--- config.mk ---
export PLATFORM = asap7
export DESIGN_NAME = draw_source_arbiter
export DESIGN_NICKNAME = d
export VERILOG_FILES = /design/src/rtl/draw_mgr_pkg.sv /design/src/rtl/draw_pixel_filter.sv /design/src/rtl/draw_source_arbiter.sv
export SDC_FILE = /design/constraint.sdc
export NUM_CORES = 1
export LEC_CHECK = 0
export BUFFER_PORTS_ARGS = -buffer_cell BUFx2_ASAP7_75t_R
export CORE_ASPECT_RATIO = 0.5
export CORE_MARGIN = 2
export CORE_UTILIZATION = 55
export CORNER = BC
export CTS_CLUSTER_DIAMETER = 25
export DETAILED_ROUTE_END_ITERATION = 6
export GPL_TIMING_DRIVEN = 1
export HOLD_SLACK_MARGIN = 10.0
export PLACE_DENSITY_LB_ADDON = 0.2
export SLEW_MARGIN = 20
export SYNTH_ARGS = -nofsm -noshare
export SYNTH_HDL_FRONTEND = slang
export SYNTH_SLANG_ARGS = --single-unit
--- constraint.sdc ---
# times in ps, capacitances in fF
create_clock -name clk -period 530 [get_ports clk]
set_input_delay 132.5 -clock clk [delete_from_list [all_inputs] [get_ports clk]]
set_output_delay 132.5 -clock clk [all_outputs]
set_load 2 [all_outputs]
--- src/rtl/draw_mgr_pkg.sv ---
// +--------------------------------------------------------------------+
// | draw_mgr_pkg: framebuffer geometry, arbiter states, bounds helper  |
// | Rev 1.0                                                            |
// +--------------------------------------------------------------------+
`default_nettype none

package draw_mgr_pkg;

  localparam int DRAW_WIDTH  = 640;
  localparam int DRAW_HEIGHT = 480;
  localparam int FB_ADDRW    = 19;

  localparam logic [2:0] ST_IDLE   = 3'd0;
  localparam logic [2:0] ST_SELECT = 3'd1;
  localparam logic [2:0] ST_AWAIT  = 3'd2;
  localparam logic [2:0] ST_DRAIN  = 3'd3;
  localparam logic [2:0] ST_NEXT   = 3'd4;

  typedef enum logic [2:0] {
    S_IDLE   = ST_IDLE,
    S_SELECT = ST_SELECT,
    S_AWAIT  = ST_AWAIT,
    S_DRAIN  = ST_DRAIN,
    S_NEXT   = ST_NEXT
  } arb_state_t;

  function automatic logic in_frame(input logic signed [31:0] x, input logic signed [31:0] y);
    return (x >= 0) && (x < DRAW_WIDTH) && (y >= 0) && (y < DRAW_HEIGHT);
  endfunction

endpackage

`default_nettype wire

--- src/rtl/draw_pixel_filter.sv ---
// +--------------------------------------------------------------------+
// | draw_pixel_filter: drops transparent/off-screen beats, registers   |
// | the framebuffer write. Rev 1.0                                     |
// +--------------------------------------------------------------------+
`default_nettype none

module draw_pixel_filter
  import draw_mgr_pkg::*;
#(
  parameter int COLOR_DEPTH = 9
) (
  input  logic                   clk,
  input  logic                   resetN,
  input  logic                   beat,
  input  logic [COLOR_DEPTH-1:0] color,
  input  logic                   transparent,
  input  logic signed [31:0]     x,
  input  logic signed [31:0]     y,
  output logic                   fb_we,
  output logic [FB_ADDRW-1:0]    fb_addr,
  output logic [COLOR_DEPTH-1:0] fb_data
);

  logic                   fb_we_q,   fb_we_d;
  logic [FB_ADDRW-1:0]    fb_addr_q, fb_addr_d;
  logic [COLOR_DEPTH-1:0] fb_data_q, fb_data_d;

  always_comb begin
    fb_we_d   = beat && !transparent && in_frame(x, y);
    fb_addr_d = fb_addr_q;
    fb_data_d = fb_data_q;
    // Bounds already hold, so the 19-bit truncation of the product is exact.
    if (fb_we_d) begin
      fb_addr_d = y[FB_ADDRW-1:0] * FB_ADDRW'(DRAW_WIDTH) + x[FB_ADDRW-1:0];
      fb_data_d = color;
    end
  end

  always_ff @(posedge clk or negedge resetN) begin
    if (!resetN) begin
      fb_we_q   <= 1'b0;
      fb_addr_q <= '0;
      fb_data_q <= '0;
    end else begin
      fb_we_q   <= fb_we_d;
      fb_addr_q <= fb_addr_d;
      fb_data_q <= fb_data_d;
    end
  end

  assign fb_we   = fb_we_q;
  assign fb_addr = fb_addr_q;
  assign fb_data = fb_data_q;

endmodule

`default_nettype wire

--- src/rtl/draw_source_arbiter.sv ---
// +--------------------------------------------------------------------+
// | draw_source_arbiter: per-frame painter's-order grant of the shared |
// | draw bus to each source. Rev 1.0                                  |
// +--------------------------------------------------------------------+
`default_nettype none

module draw_source_arbiter
  import draw_mgr_pkg::*;
#(
  parameter int NUM_SOURCES   = 4,
  parameter int SEL_W         = 2,
  parameter int COLOR_DEPTH   = 9,
  parameter int AWAIT_TIMEOUT = 1024,
  parameter int DRAIN_MAX     = 4096
) (
  input  logic                   clk,
  input  logic                   resetN,
  input  logic                   frame,
  input  logic [NUM_SOURCES-1:0] source_en,
  output logic [SEL_W-1:0]       write_source_sel,
  output logic                   write_awaited,
  input  logic                   write_active,
  input  logic [COLOR_DEPTH-1:0] write_color_data,
  input  logic                   write_transparent,
  input  logic [31:0]            write_x_addr,
  input  logic [31:0]            write_y_addr,
  output logic                   fb_we,
  output logic [FB_ADDRW-1:0]    fb_addr,
  output logic [COLOR_DEPTH-1:0] fb_data,
  output logic                   pass_busy,
  output logic                   pass_done,
  output logic                   timeout_err,
  output logic                   overrun_err
);

  localparam int TMR_W = $clog2(AWAIT_TIMEOUT + 1);
  localparam int CNT_W = $clog2(DRAIN_MAX + 1);
  localparam logic [TMR_W-1:0] TMR_LAST = TMR_W'(AWAIT_TIMEOUT - 1);
  localparam logic [CNT_W-1:0] CNT_MAX  = CNT_W'(DRAIN_MAX);
  localparam logic [SEL_W-1:0] SRC_LAST = SEL_W'(NUM_SOURCES - 1);

  arb_state_t       state_q, state_d;
  logic [SEL_W-1:0] src_q, src_d;
  logic [SEL_W-1:0] sel_q, sel_d;
  logic [TMR_W-1:0] timer_q, timer_d;
  logic [CNT_W-1:0] cnt_q, cnt_d;
  logic             pending_q, pending_d;
  logic             awaited_q, awaited_d;
  logic             busy_q, busy_d;
  logic             done_q, done_d;
  logic             timeout_q, timeout_d;
  logic             overrun_q, overrun_d;
  logic             w_active;
  logic             w_beat;

  // The bus floats outside grants; anything but a clean 1 is no beat.
  assign w_active = (write_active === 1'b1);
  // A beat offered once DRAIN_MAX are taken is the abort trigger, not data.
  assign w_beat = w_active && ((state_q == S_AWAIT) ||
                               ((state_q == S_DRAIN) && (cnt_q != CNT_MAX)));

  always_comb begin
    state_d   = state_q;
    src_d     = src_q;
    sel_d     = sel_q;
    timer_d   = timer_q;
    cnt_d     = cnt_q;
    done_d    = 1'b0;
    timeout_d = timeout_q;
    overrun_d = overrun_q;
    pending_d = pending_q | frame;
    if (frame && busy_q) overrun_d = 1'b1;

    case (state_q)
      S_IDLE: begin
        if (pending_q) begin
          state_d   = S_SELECT;
          src_d     = '0;
          pending_d = frame;
        end
      end
      S_SELECT: begin
        sel_d   = src_q;
        timer_d = '0;
        state_d = source_en[src_q] ? S_AWAIT : S_NEXT;
      end
      S_AWAIT: begin
        if (w_active) begin
          state_d = S_DRAIN;
          cnt_d   = CNT_W'(1);
        end else if (timer_q == TMR_LAST) begin
          timeout_d = 1'b1;
          state_d   = S_NEXT;
        end else begin
          timer_d = timer_q + 1'b1;
        end
      end
      S_DRAIN: begin
        if (!w_active) begin
          state_d = S_NEXT;
        end else if (cnt_q == CNT_MAX) begin
          overrun_d = 1'b1;
          state_d   = S_NEXT;
        end else begin
          cnt_d = cnt_q + 1'b1;
        end
      end
      S_NEXT: begin
        if (src_q == SRC_LAST) begin
          done_d  = 1'b1;
          state_d = S_IDLE;
        end else begin
          src_d   = src_q + 1'b1;
          state_d = S_SELECT;
        end
      end
      default: state_d = S_IDLE;
    endcase

    awaited_d = (state_d == S_AWAIT);
    busy_d    = (state_d != S_IDLE);
  end

  always_ff @(posedge clk or negedge resetN) begin
    if (!resetN) begin
      state_q   <= S_IDLE;
      src_q     <= '0;
      sel_q     <= '0;
      timer_q   <= '0;
      cnt_q     <= '0;
      pending_q <= 1'b0;
      awaited_q <= 1'b0;
      busy_q    <= 1'b0;
      done_q    <= 1'b0;
      timeout_q <= 1'b0;
      overrun_q <= 1'b0;
    end else begin
      state_q   <= state_d;
      src_q     <= src_d;
      sel_q     <= sel_d;
      timer_q   <= timer_d;
      cnt_q     <= cnt_d;
      pending_q <= pending_d;
      awaited_q <= awaited_d;
      busy_q    <= busy_d;
      done_q    <= done_d;
      timeout_q <= timeout_d;
      overrun_q <= overrun_d;
    end
  end

  draw_pixel_filter #(
    .COLOR_DEPTH(COLOR_DEPTH)
  ) u_filter (
    .clk        (clk),
    .resetN     (resetN),
    .beat       (w_beat),
    .color      (write_color_data),
    .transparent(write_transparent),
    .x          (write_x_addr),
    .y          (write_y_addr),
    .fb_we      (fb_we),
    .fb_addr    (fb_addr),
    .fb_data    (fb_data)
  );

  assign write_source_sel = sel_q;
  assign write_awaited    = awaited_q;
  assign pass_busy        = busy_q;
  assign pass_done        = done_q;
  assign timeout_err      = timeout_q;
  assign overrun_err      = overrun_q;

endmodule

`default_nettype wire

==> impl_metrics.yaml, run 1 <==
power_and_ir_drop:
  p_leak_nw: 45.0
  power.density_nw_per_um2: 7620
  max-vdd-ir-drop_uv: 5040
finish:
  fillers: 673
  area_delta_synth_final_pct: 19.9
  num-nets-final: 757
  drive_above_1_share: 0.395
  num_antenna_cells: 0
worst_hold_path:
  min_delay_path_depth: 1
  min_path_type: "reg -> reg"
  hold_start: "timeout_err"
  hold_end: "timeout_err"
grt:
  grt_pass1_vias: 4698
  grt_max_degree: 67
  grt_pass1_wl_mm: 2.19
  m2_usage: 0.142
  globalRouteTotalUtil: 0.0708
  use_m4: 0.0264
  grt-busiest-layer: "M3"
  grt_use_m3: 0.146
  grt_overflow_total: 0
yosys:
  yosys_warnings: 1
  syn_area_per_cell_um2: 0.134
  synth_area_leaders: "DFFASRHQNx1, AO21x1, XNOR2x2, AND2x2, INVx1"
  synth_top_area_frac: 0.377
  synth-seq-cells: 66
  synth_ff_type: "DFFASRHQNx1"
  syn_inst: 496
  yosys.cell_types.count: 44
  yosysSeqAreaShare: 0.377
  async_reset_ff_frac: 1.00
  synth_area_um2: 66.4
  synth_top_cell_by_area: "DFFASRHQNx1"
setup_path:
  endpoint_kind: "flop"
  crit_chain: "BUFx2 > AND2x2 > FAx1 > INVx1 > AO21x1 > OA31x2 > XOR2x2 > XOR2x2 > AO22x1 > MAJx2 > XNOR2x2 > AO21x1"
  worst-r2r-cell-count: 8
  required_ps: 562
  max_stage_delay_ps: 44
  rrSetupSlack_ps: 204
  crit_arrival_ps: 421
  crit_type: "in -> reg"
  worst_r2r_endpoint: "u_filter.fb_addr[8]"
  r2r_start: "state_q[0]"
  crit_path_max_fanout: 13
  crit_path_start_kind: "input port"
  cpMaxStageDelayCell: "FAx1"
clocking:
  cts_hold_buf: 0
  cts_buffer_depth: 2
  cts_buffers: 9
  ctsHtreeMaxLevel: 3
  clk_latency_ps: 46
  cts.clk_slew.worst_paths_ps: 15
  cts_tree: "built"
  post-cts-setup-buffer-count: 0
  cts_resized: 0
  clock-sinks: 66
  cts_root_buf: "BUFx4"
die:
  coreArea_um2: 117
  die_w_um: 19.5
  initial_utilization: 0.569
  dieArea_um2: 230
  row_count: 28
  io_pins: 118
  die_y_um: 11.8
placement:
  hpwl_mm: 1.10
  io_buffers: 117
  gp_congestion: 0.552
timing:
  grt_setup_unrepaired: "no"
  fin_worst_skew_ps: 2.71
  period_share: 0.735
  holdWs_ps: 38.8
  relSlewSlack: 0.276
  worstMarginPinSlew_ps: 232
  setup_tns_ps: 0
  finalSetupViolations: 0
  hold_viol_final: 0
  fmax_mhz: 2570
  period_minus_slack_ps: 390
  drv_slew: 0
route:
  ant_nets: 0
  viasPerCell: 6.81
  wl_mm: 1.35
  wire_per_inst_um: 1.84
  first_pass_iters: 4
  drtIter0Drc: 176
  vias: 4966
  drc: 0
run_status:
  status: "finished clean"
run:
  drv_cap: 0
## logic make-up after synthesis
kind of cell	synth area share
fa+ha+maj	0.0343
flops	0.377
simple gates	0.254
other cells	0.000659
xor+xnor	0.0799
compound gates	0.184
buf+inv	0.0703
## critical path, delay by kind of cell
family,cells,cell delay (ps)
buffers and inverters,2,46
adder cells (fa/ha/maj),2,64
AND/OR/NAND/NOR,1,25
XOR/XNOR,3,80
AO/OA/AOI/OAI,4,71
## through the flow
step           instance area [µm²]  instances  utilization  setup slack, ps  power, mW
2_1_floorplan                 69.2        561            -              114      0.431
3_3_place_gp                  77.8        714        0.667              100      0.464
3_5_place_dp                  77.8        714        0.667             92.7      0.466
4_1_cts                       79.6        729        0.682              140      0.609
5_1_grt                       79.6        729        0.682              135      0.630
6_report                      79.6        729        0.682              140      0.606
## flip-flops by register name, summed over array words and instances, names as in the netlist, 2 cells and up
register,cells
u_filter.fb_addr,19
u_filter.fb_data,9
state_q,3
src_q,2
write_source_sel,2
cnt_q,13
timer_q,11
## cell usage in the layout (no fill, tap or decap), types with 16 or more instances in the layout
cell type / instances
DFFASRHQNx1: 66
OR4x1: 16
INVx1: 69
NAND2x1: 22
TIEHIx1: 66
AND2x2: 38
OR3x1: 20
AO21x1: 44
AND3x1: 28
XNOR2x2: 22
OA21x2: 28
OAI21x1: 17
BUFx2: 119
## synth_stat cells, types with 5 or more instances
library cell  number
NAND2x1           22
BUFx2             18
OAI21x1           17
INVx1             69
AND2x2            38
XNOR2x2           22
MAJx2              8
DFFASRHQNx1       66
AO221x1            5
AO21x1            44
FAx1               6
OR4x1             16
OR2x2             11
XOR2x2            10
AND3x1            28
NOR2x1            15
OA21x2            28
AND4x1             8
OR3x1             20
OR5x1              7
## layout make-up
| class | count | area (µm²) | share of cell area |
|---|---|---|---|
| inverters | 70 | 3.12 | 0.0392 |
| repair buffers | 117 | 8.53 | 0.107 |
| clock inverters | 1 | 0.0729 | 0.000916 |
| tie cells | 66 | 2.89 | 0.0363 |
| multi-input cells | 339 | 36.7 | 0.460 |
| well taps | 56 | 1.63 | 0.0205 |
| flip-flops and latches | 66 | 25.0 | 0.314 |
| clock buffers | 14 | 1.71 | 0.0214 |
## routing by layer
| layer | wire (µm) | vias up | part of all wire |
|---|---|---|---|
| M7 | 0 | - | 0 |
| M6 | 0 | 0 | 0 |
| M5 | 102 | 0 | 0.076 |
| M4 | 104 | 99 | 0.077 |
| M3 | 663 | 272 | 0.49 |
| M2 | 474 | 2645 | 0.35 |
| M1 | - | 1950 | - |
## worst max path at each step
stage	to	slack, ps	cells past startpoint	from
6_report	u_filter.fb_addr[16]	140	12	write_y_addr[5]
5_1_grt	u_filter.fb_addr[16]	135	12	write_y_addr[5]
4_1_cts	u_filter.fb_addr[16]	140	12	write_y_addr[5]
3_5_place_dp	u_filter.fb_addr[16]	93	12	write_y_addr[5]
3_3_place_gp	u_filter.fb_addr[16]	100	12	write_y_addr[5]
2_1_floorplan	u_filter.fb_addr[16]	114	14	write_y_addr[0]
## power breakdown
part | internal [mW] | leakage, nW | switching (mW)
clock network | 0.0798 | 1.43 | 0.0644
registers | 0.156 | 6.89 | 0.0326
logic | 0.139 | 36.7 | 0.134
total | 0.375 | 45.0 | 0.231
Note: power is estimated with default switching activity, not from simulation.
==> inputs of run 2 (changes only) <==
- clock period: 530 -> 370 ps (I/O delays scaled with it)
==> run 2 against run 1 <==
Net effect:
- non-clock buffer count rose by 16
- cell area rose by 1.9%
- register-to-register slack got worse by 150 ps
- clock-buffer cell count fell by 3
- critical path type unchanged
- largest power group unchanged
==> impl_metrics.yaml, run 2 (synthesis results as in run 1) <==
timing:
  finalSetupViolations: 0
  fmax_mhz: 3090
  hold_viol_final: 0
  drv_slew: 0
  fin_worst_skew_ps: 2.76
  period_minus_slack_ps: 324
  relSlewSlack: 0.292
  worstMarginPinSlew_ps: 227
  fin_ws_ps: 46.3
  grt_setup_unrepaired: "no"
  period_share: 0.875
power_and_ir_drop:
  finalPower_mw: 0.881
  p_leak_nw: 46.3
  max-vdd-ir-drop_uv: 5250
  power.density_nw_per_um2: 10900
route:
  wire_per_inst_um: 1.82
  drtIter0Drc: 161
  wl_m4_um: 119
  dr_wl_m3_um: 647
  wl_mm: 1.36
  first_pass_iters: 3
  m2_length_um: 468
  viasPerCell: 6.77
  vias: 5048
  drc: 0
  ant_nets: 0
die:
  io_pins: 118
  dieArea_um2: 230
  die_w_um: 19.5
  initial_utilization: 0.569
  coreArea_um2: 117
  row_count: 28
  die_y_um: 11.8
setup_path:
  endpoint_kind: "flop"
  crit_path_start_kind: "input port"
  worst-r2r-cell-count: 9
  crit_path_max_fanout: 4
  required_ps: 403
  crit_arrival_ps: 356
  crit_type: "in -> reg"
finish:
  multi_input_area_um2: 36.7
  area_delta_synth_final_pct: 22.2
  fillers: 676
  num_antenna_cells: 0
  seqCellArea_um2: 25.0
  final_cell_mix: "BUFx2, INVx1, DFFASRHQNx1, TIEHIx1, AO21x1"
  drive_above_1_share: 0.410
  num-nets-final: 773
  largest_register_ffs: 19
  final_common_cell: "BUFx2"
run:
  drv_cap: 0
placement:
  io_buffers: 117
  gp_congestion: 0.555
  pre_cts_ws_ps: -1.86
  hpwl_mm: 1.12
clocking:
  clock-sinks: 66
  cts_buffers: 9
  post-cts-setup-buffer-count: 0
  cts.clk_slew.worst_paths_ps: 17
  cts_resized: 0
  clk_latency_ps: 47
  ctsHtreeMaxLevel: 3
  cts_buffer_depth: 2
  cts_hold_buf: 0
  cts_root_buf: "BUFx4"
  cts_tree: "built"
run_status:
  status: "finished clean"
grt:
  grt_max_degree: 67
  globalRouteTotalUtil: 0.0717
  grt_pass1_wl_mm: 2.20
  grt_overflow_total: 0
  grt_pass1_vias: 4722
worst_hold_path:
  min_path_type: "reg -> reg"
  min_delay_path_depth: 1
[run 2: worst paths after layout]
| check | from | slack (ps) | endpoint |
|---|---|---|---|
| worst min register to register | timeout_err | 38 | timeout_err |
| max in group asynchronous | resetN | 238 | u_filter.fb_addr[6] |
| min in group asynchronous | resetN | 81 | src_q[0] |
| worst max-delay path | write_y_addr[0] | 46 | u_filter.fb_addr[16] |
| worst min-delay path | timeout_err | 38 | timeout_err |
| worst max register to register | state_q[2] | 57 | cnt_q[12] |
[run 2: layer usage]
layer,GRT usage,part of all wire
M4,0.0251,0.088
M3,0.147,0.48
M2,0.142,0.35
M5,0.0368,0.088
M7,0,0
M6,0,0
[run 2: cell type report]
type,count,share of cell area
Multi-Input combinational cell,339,0.453
Sequential cell,66,0.308
Timing Repair Buffer,133,0.122
Inverter,70,0.0385
Tie cell,66,0.0356
Tap cell,56,0.0201
Clock buffer,11,0.0171
Clock inverter,5,0.00521
[run 2: critical path, stage by stage]
cell and delay (ps):
BUFx2 15, AND2x4 16, FAx1 14, INVx1 15, FAx1 23, INVx1 12
MAJx2 23, MAJx2 19, AO33x2 30, MAJx2 21, AO22x1 20, MAJx2 22
XNOR2x2 21, AO21x1 13
[run 2: through the flow]
stage	utilization	instance area [µm²]	std cells	hold WS, ps	TNS, ps
after floorplan	-	69.3	561	36.0	0
after global placement	0.679	79.3	730	37.5	-0.232
after detailed placement	0.679	79.3	730	37.6	-1.86
after CTS	0.695	81.1	746	37.9	0
after global routing	0.695	81.1	746	39.2	0
final	0.695	81.1	746	37.6	0
[run 2: report_power, final]
group,internal (mW),switching [mW]
combinational,0.206,0.196
sequential,0.224,0.0467
clock,0.103,0.106
total,0.533,0.348
==> inputs of run 3 (changes only) <==
- CORE_ASPECT_RATIO: 0.5 -> default
- CTS_BUF_LIST: default -> BUFx16f_ASAP7_75t_R
==> run 3 against run 2 <==
Net effect:
- wire length increased by 4.1%
- cell area increased by 2.8%
- clock skew increased by 1.2 ps
- worst setup slack got worse by 13 ps
- critical path type unchanged
- critical endpoint unchanged
- largest cell class unchanged
==> impl_metrics.yaml, run 3 (synthesis results as in run 1) <==
die:
  coreArea_um2: 118
  io_pins: 118
  dieArea_um2: 225
  initial_utilization: 0.563
  die_w_um: 15.0
  row_count: 40
  die_y_um: 15.0
route:
  highest_layer: "M5"
  first_pass_iters: 3
  m2_length_um: 515
  drc: 0
  wire_per_inst_um: 1.83
  vias: 5113
  dr_wl_m3_um: 645
  wl_m4_um: 173
  viasPerCell: 6.64
  drtIter0Drc: 167
  wl_mm: 1.41
  ant_nets: 0
timing:
  grt_setup_unrepaired: "no"
  period_share: 0.910
  fin_ws_ps: 33.3
  fmax_mhz: 2970
  worstMarginPinSlew_ps: 226
  relSlewSlack: 0.293
  hold_viol_final: 0
  drv_slew: 0
  fin_worst_skew_ps: 3.91
  finalSetupViolations: 0
  period_minus_slack_ps: 337
clocking:
  cts_buffers: 9
  cts_tree: "built"
  cts_resized: 0
  cts_root_buf: "BUFx16f"
  clock-sinks: 66
  cts_hold_buf: 0
  cts_buffer_depth: 2
  post-cts-setup-buffer-count: 0
  cts.clk_slew.worst_paths_ps: 7
  clk_latency_ps: 37
  ctsHtreeMaxLevel: 3
finish:
  num-nets-final: 775
  final_common_cell: "BUFx2"
  largest_register_ffs: 19
  drive_above_1_share: 0.410
  num_antenna_cells: 0
  area_delta_synth_final_pct: 25.6
  final_cell_mix: "BUFx2, INVx1, DFFASRHQNx1, TIEHIx1, AO21x1"
placement:
  pre_cts_ws_ps: -1.82
  io_buffers: 117
  gp_congestion: 0.561
  hpwl_mm: 1.17
power_and_ir_drop:
  power_frac_comb: 0.397
  switchingPower_mw: 0.363
  finalPower_mw: 1.02
  switching_share: 0.356
  p_int_mw: 0.657
  clockPowerShare: 0.335
  p_seq_frac: 0.268
  power.density_nw_per_um2: 12200
  p_leak_nw: 48.1
  max-vdd-ir-drop_uv: 6990
grt:
  grt_overflow_total: 0
  grt_pass1_wl_mm: 2.28
  grt_pass1_vias: 4787
  globalRouteTotalUtil: 0.0751
  grt_max_degree: 67
run:
  drv_cap: 0
setup_path:
  endpoint_kind: "flop"
  required_ps: 391
  crit_type: "in -> reg"
  crit_start: "write_y_addr[0]"
  crit_arrival_ps: 358
  crit_path_max_fanout: 4
  crit_path_start_kind: "input port"
  r2r_start: "state_q[2]"
worst_hold_path:
  min_path_type: "reg -> reg"
  hold_start: "timeout_err"
run_status:
  status: "finished clean"
## run 3: changes by cell type in the layout (fill, tap and decap cells not counted)
cell,previous run,this run
INVx3,3,1
INVx2,0,4
INVx5,3,1
BUFx16f,0,9
BUFx12,2,0
BUFx3,16,18
BUFx4,9,0
## run 3: power by group through the flow
stage / clock network [mW] / logic (mW) / registers [mW]
after floorplan: 0 / 0.362 / 0.256
after global placement: 0 / 0.398 / 0.275
after detailed placement: 0 / 0.405 / 0.276
after CTS: 0.344 / 0.405 / 0.273
after global routing: 0.352 / 0.422 / 0.276
final: 0.342 / 0.405 / 0.274
## run 3: path summary, 6_finish.rpt
kind                                        end  slack [ps]  depth (start not counted)
setup / recovery           u_filter.fb_addr[16]          33                         14
hold / removal                      timeout_err          39                          1
setup reg to reg                      cnt_q[12]          56                          9
hold reg to reg                     timeout_err          39                          1
max in group asynchronous              cnt_q[3]         226                          1
min in group asynchronous   write_source_sel[1]          94                          1
## run 3: final cells by class
cell class                      count  area (µm²)
Sequential cell                    66        25.0
Multi-Input combinational cell    339        36.7
Clock buffer                        9        2.89
Fill cell                         629        34.4
Clock inverter                      5       0.306
Tie cell                           66        2.89
Tap cell                           80        2.33
Inverter                           70        3.12
Timing Repair Buffer              135        10.1
## run 3: critical path, stage by stage
cell     delay [ps]
BUFx2            15
AND2x4           17
FAx1             14
INVx1            15
FAx1             22
INVx1            12
MAJx2            23
MAJx2            19
AO33x2           30
MAJx2            21
AO22x1           20
MAJx2            23
XNOR2x2          21
AO21x1           13
## run 3: through the flow
stage | util | hold slack [ps] | cells | TNS [ps] | cell area, µm²
floorplan | - | 36.0 | 561 | 0 | 69.3
global placement | 0.681 | 37.8 | 756 | -0.461 | 80.2
detailed placement | 0.681 | 38.0 | 756 | -1.82 | 80.2
CTS | 0.708 | 38.3 | 770 | 0 | 83.4
global route | 0.708 | 38.8 | 770 | 0 | 83.4
finish | 0.708 | 38.8 | 770 | 0 | 83.4
## run 3: layer usage
layer / up-vias / global-route usage
M2: 2742 / 0.161
M1: 1985 / -
M3: 323 / 0.141
M5: 0 / 0.0310
M4: 63 / 0.0369
M6: 0 / 0
M7: - / 0
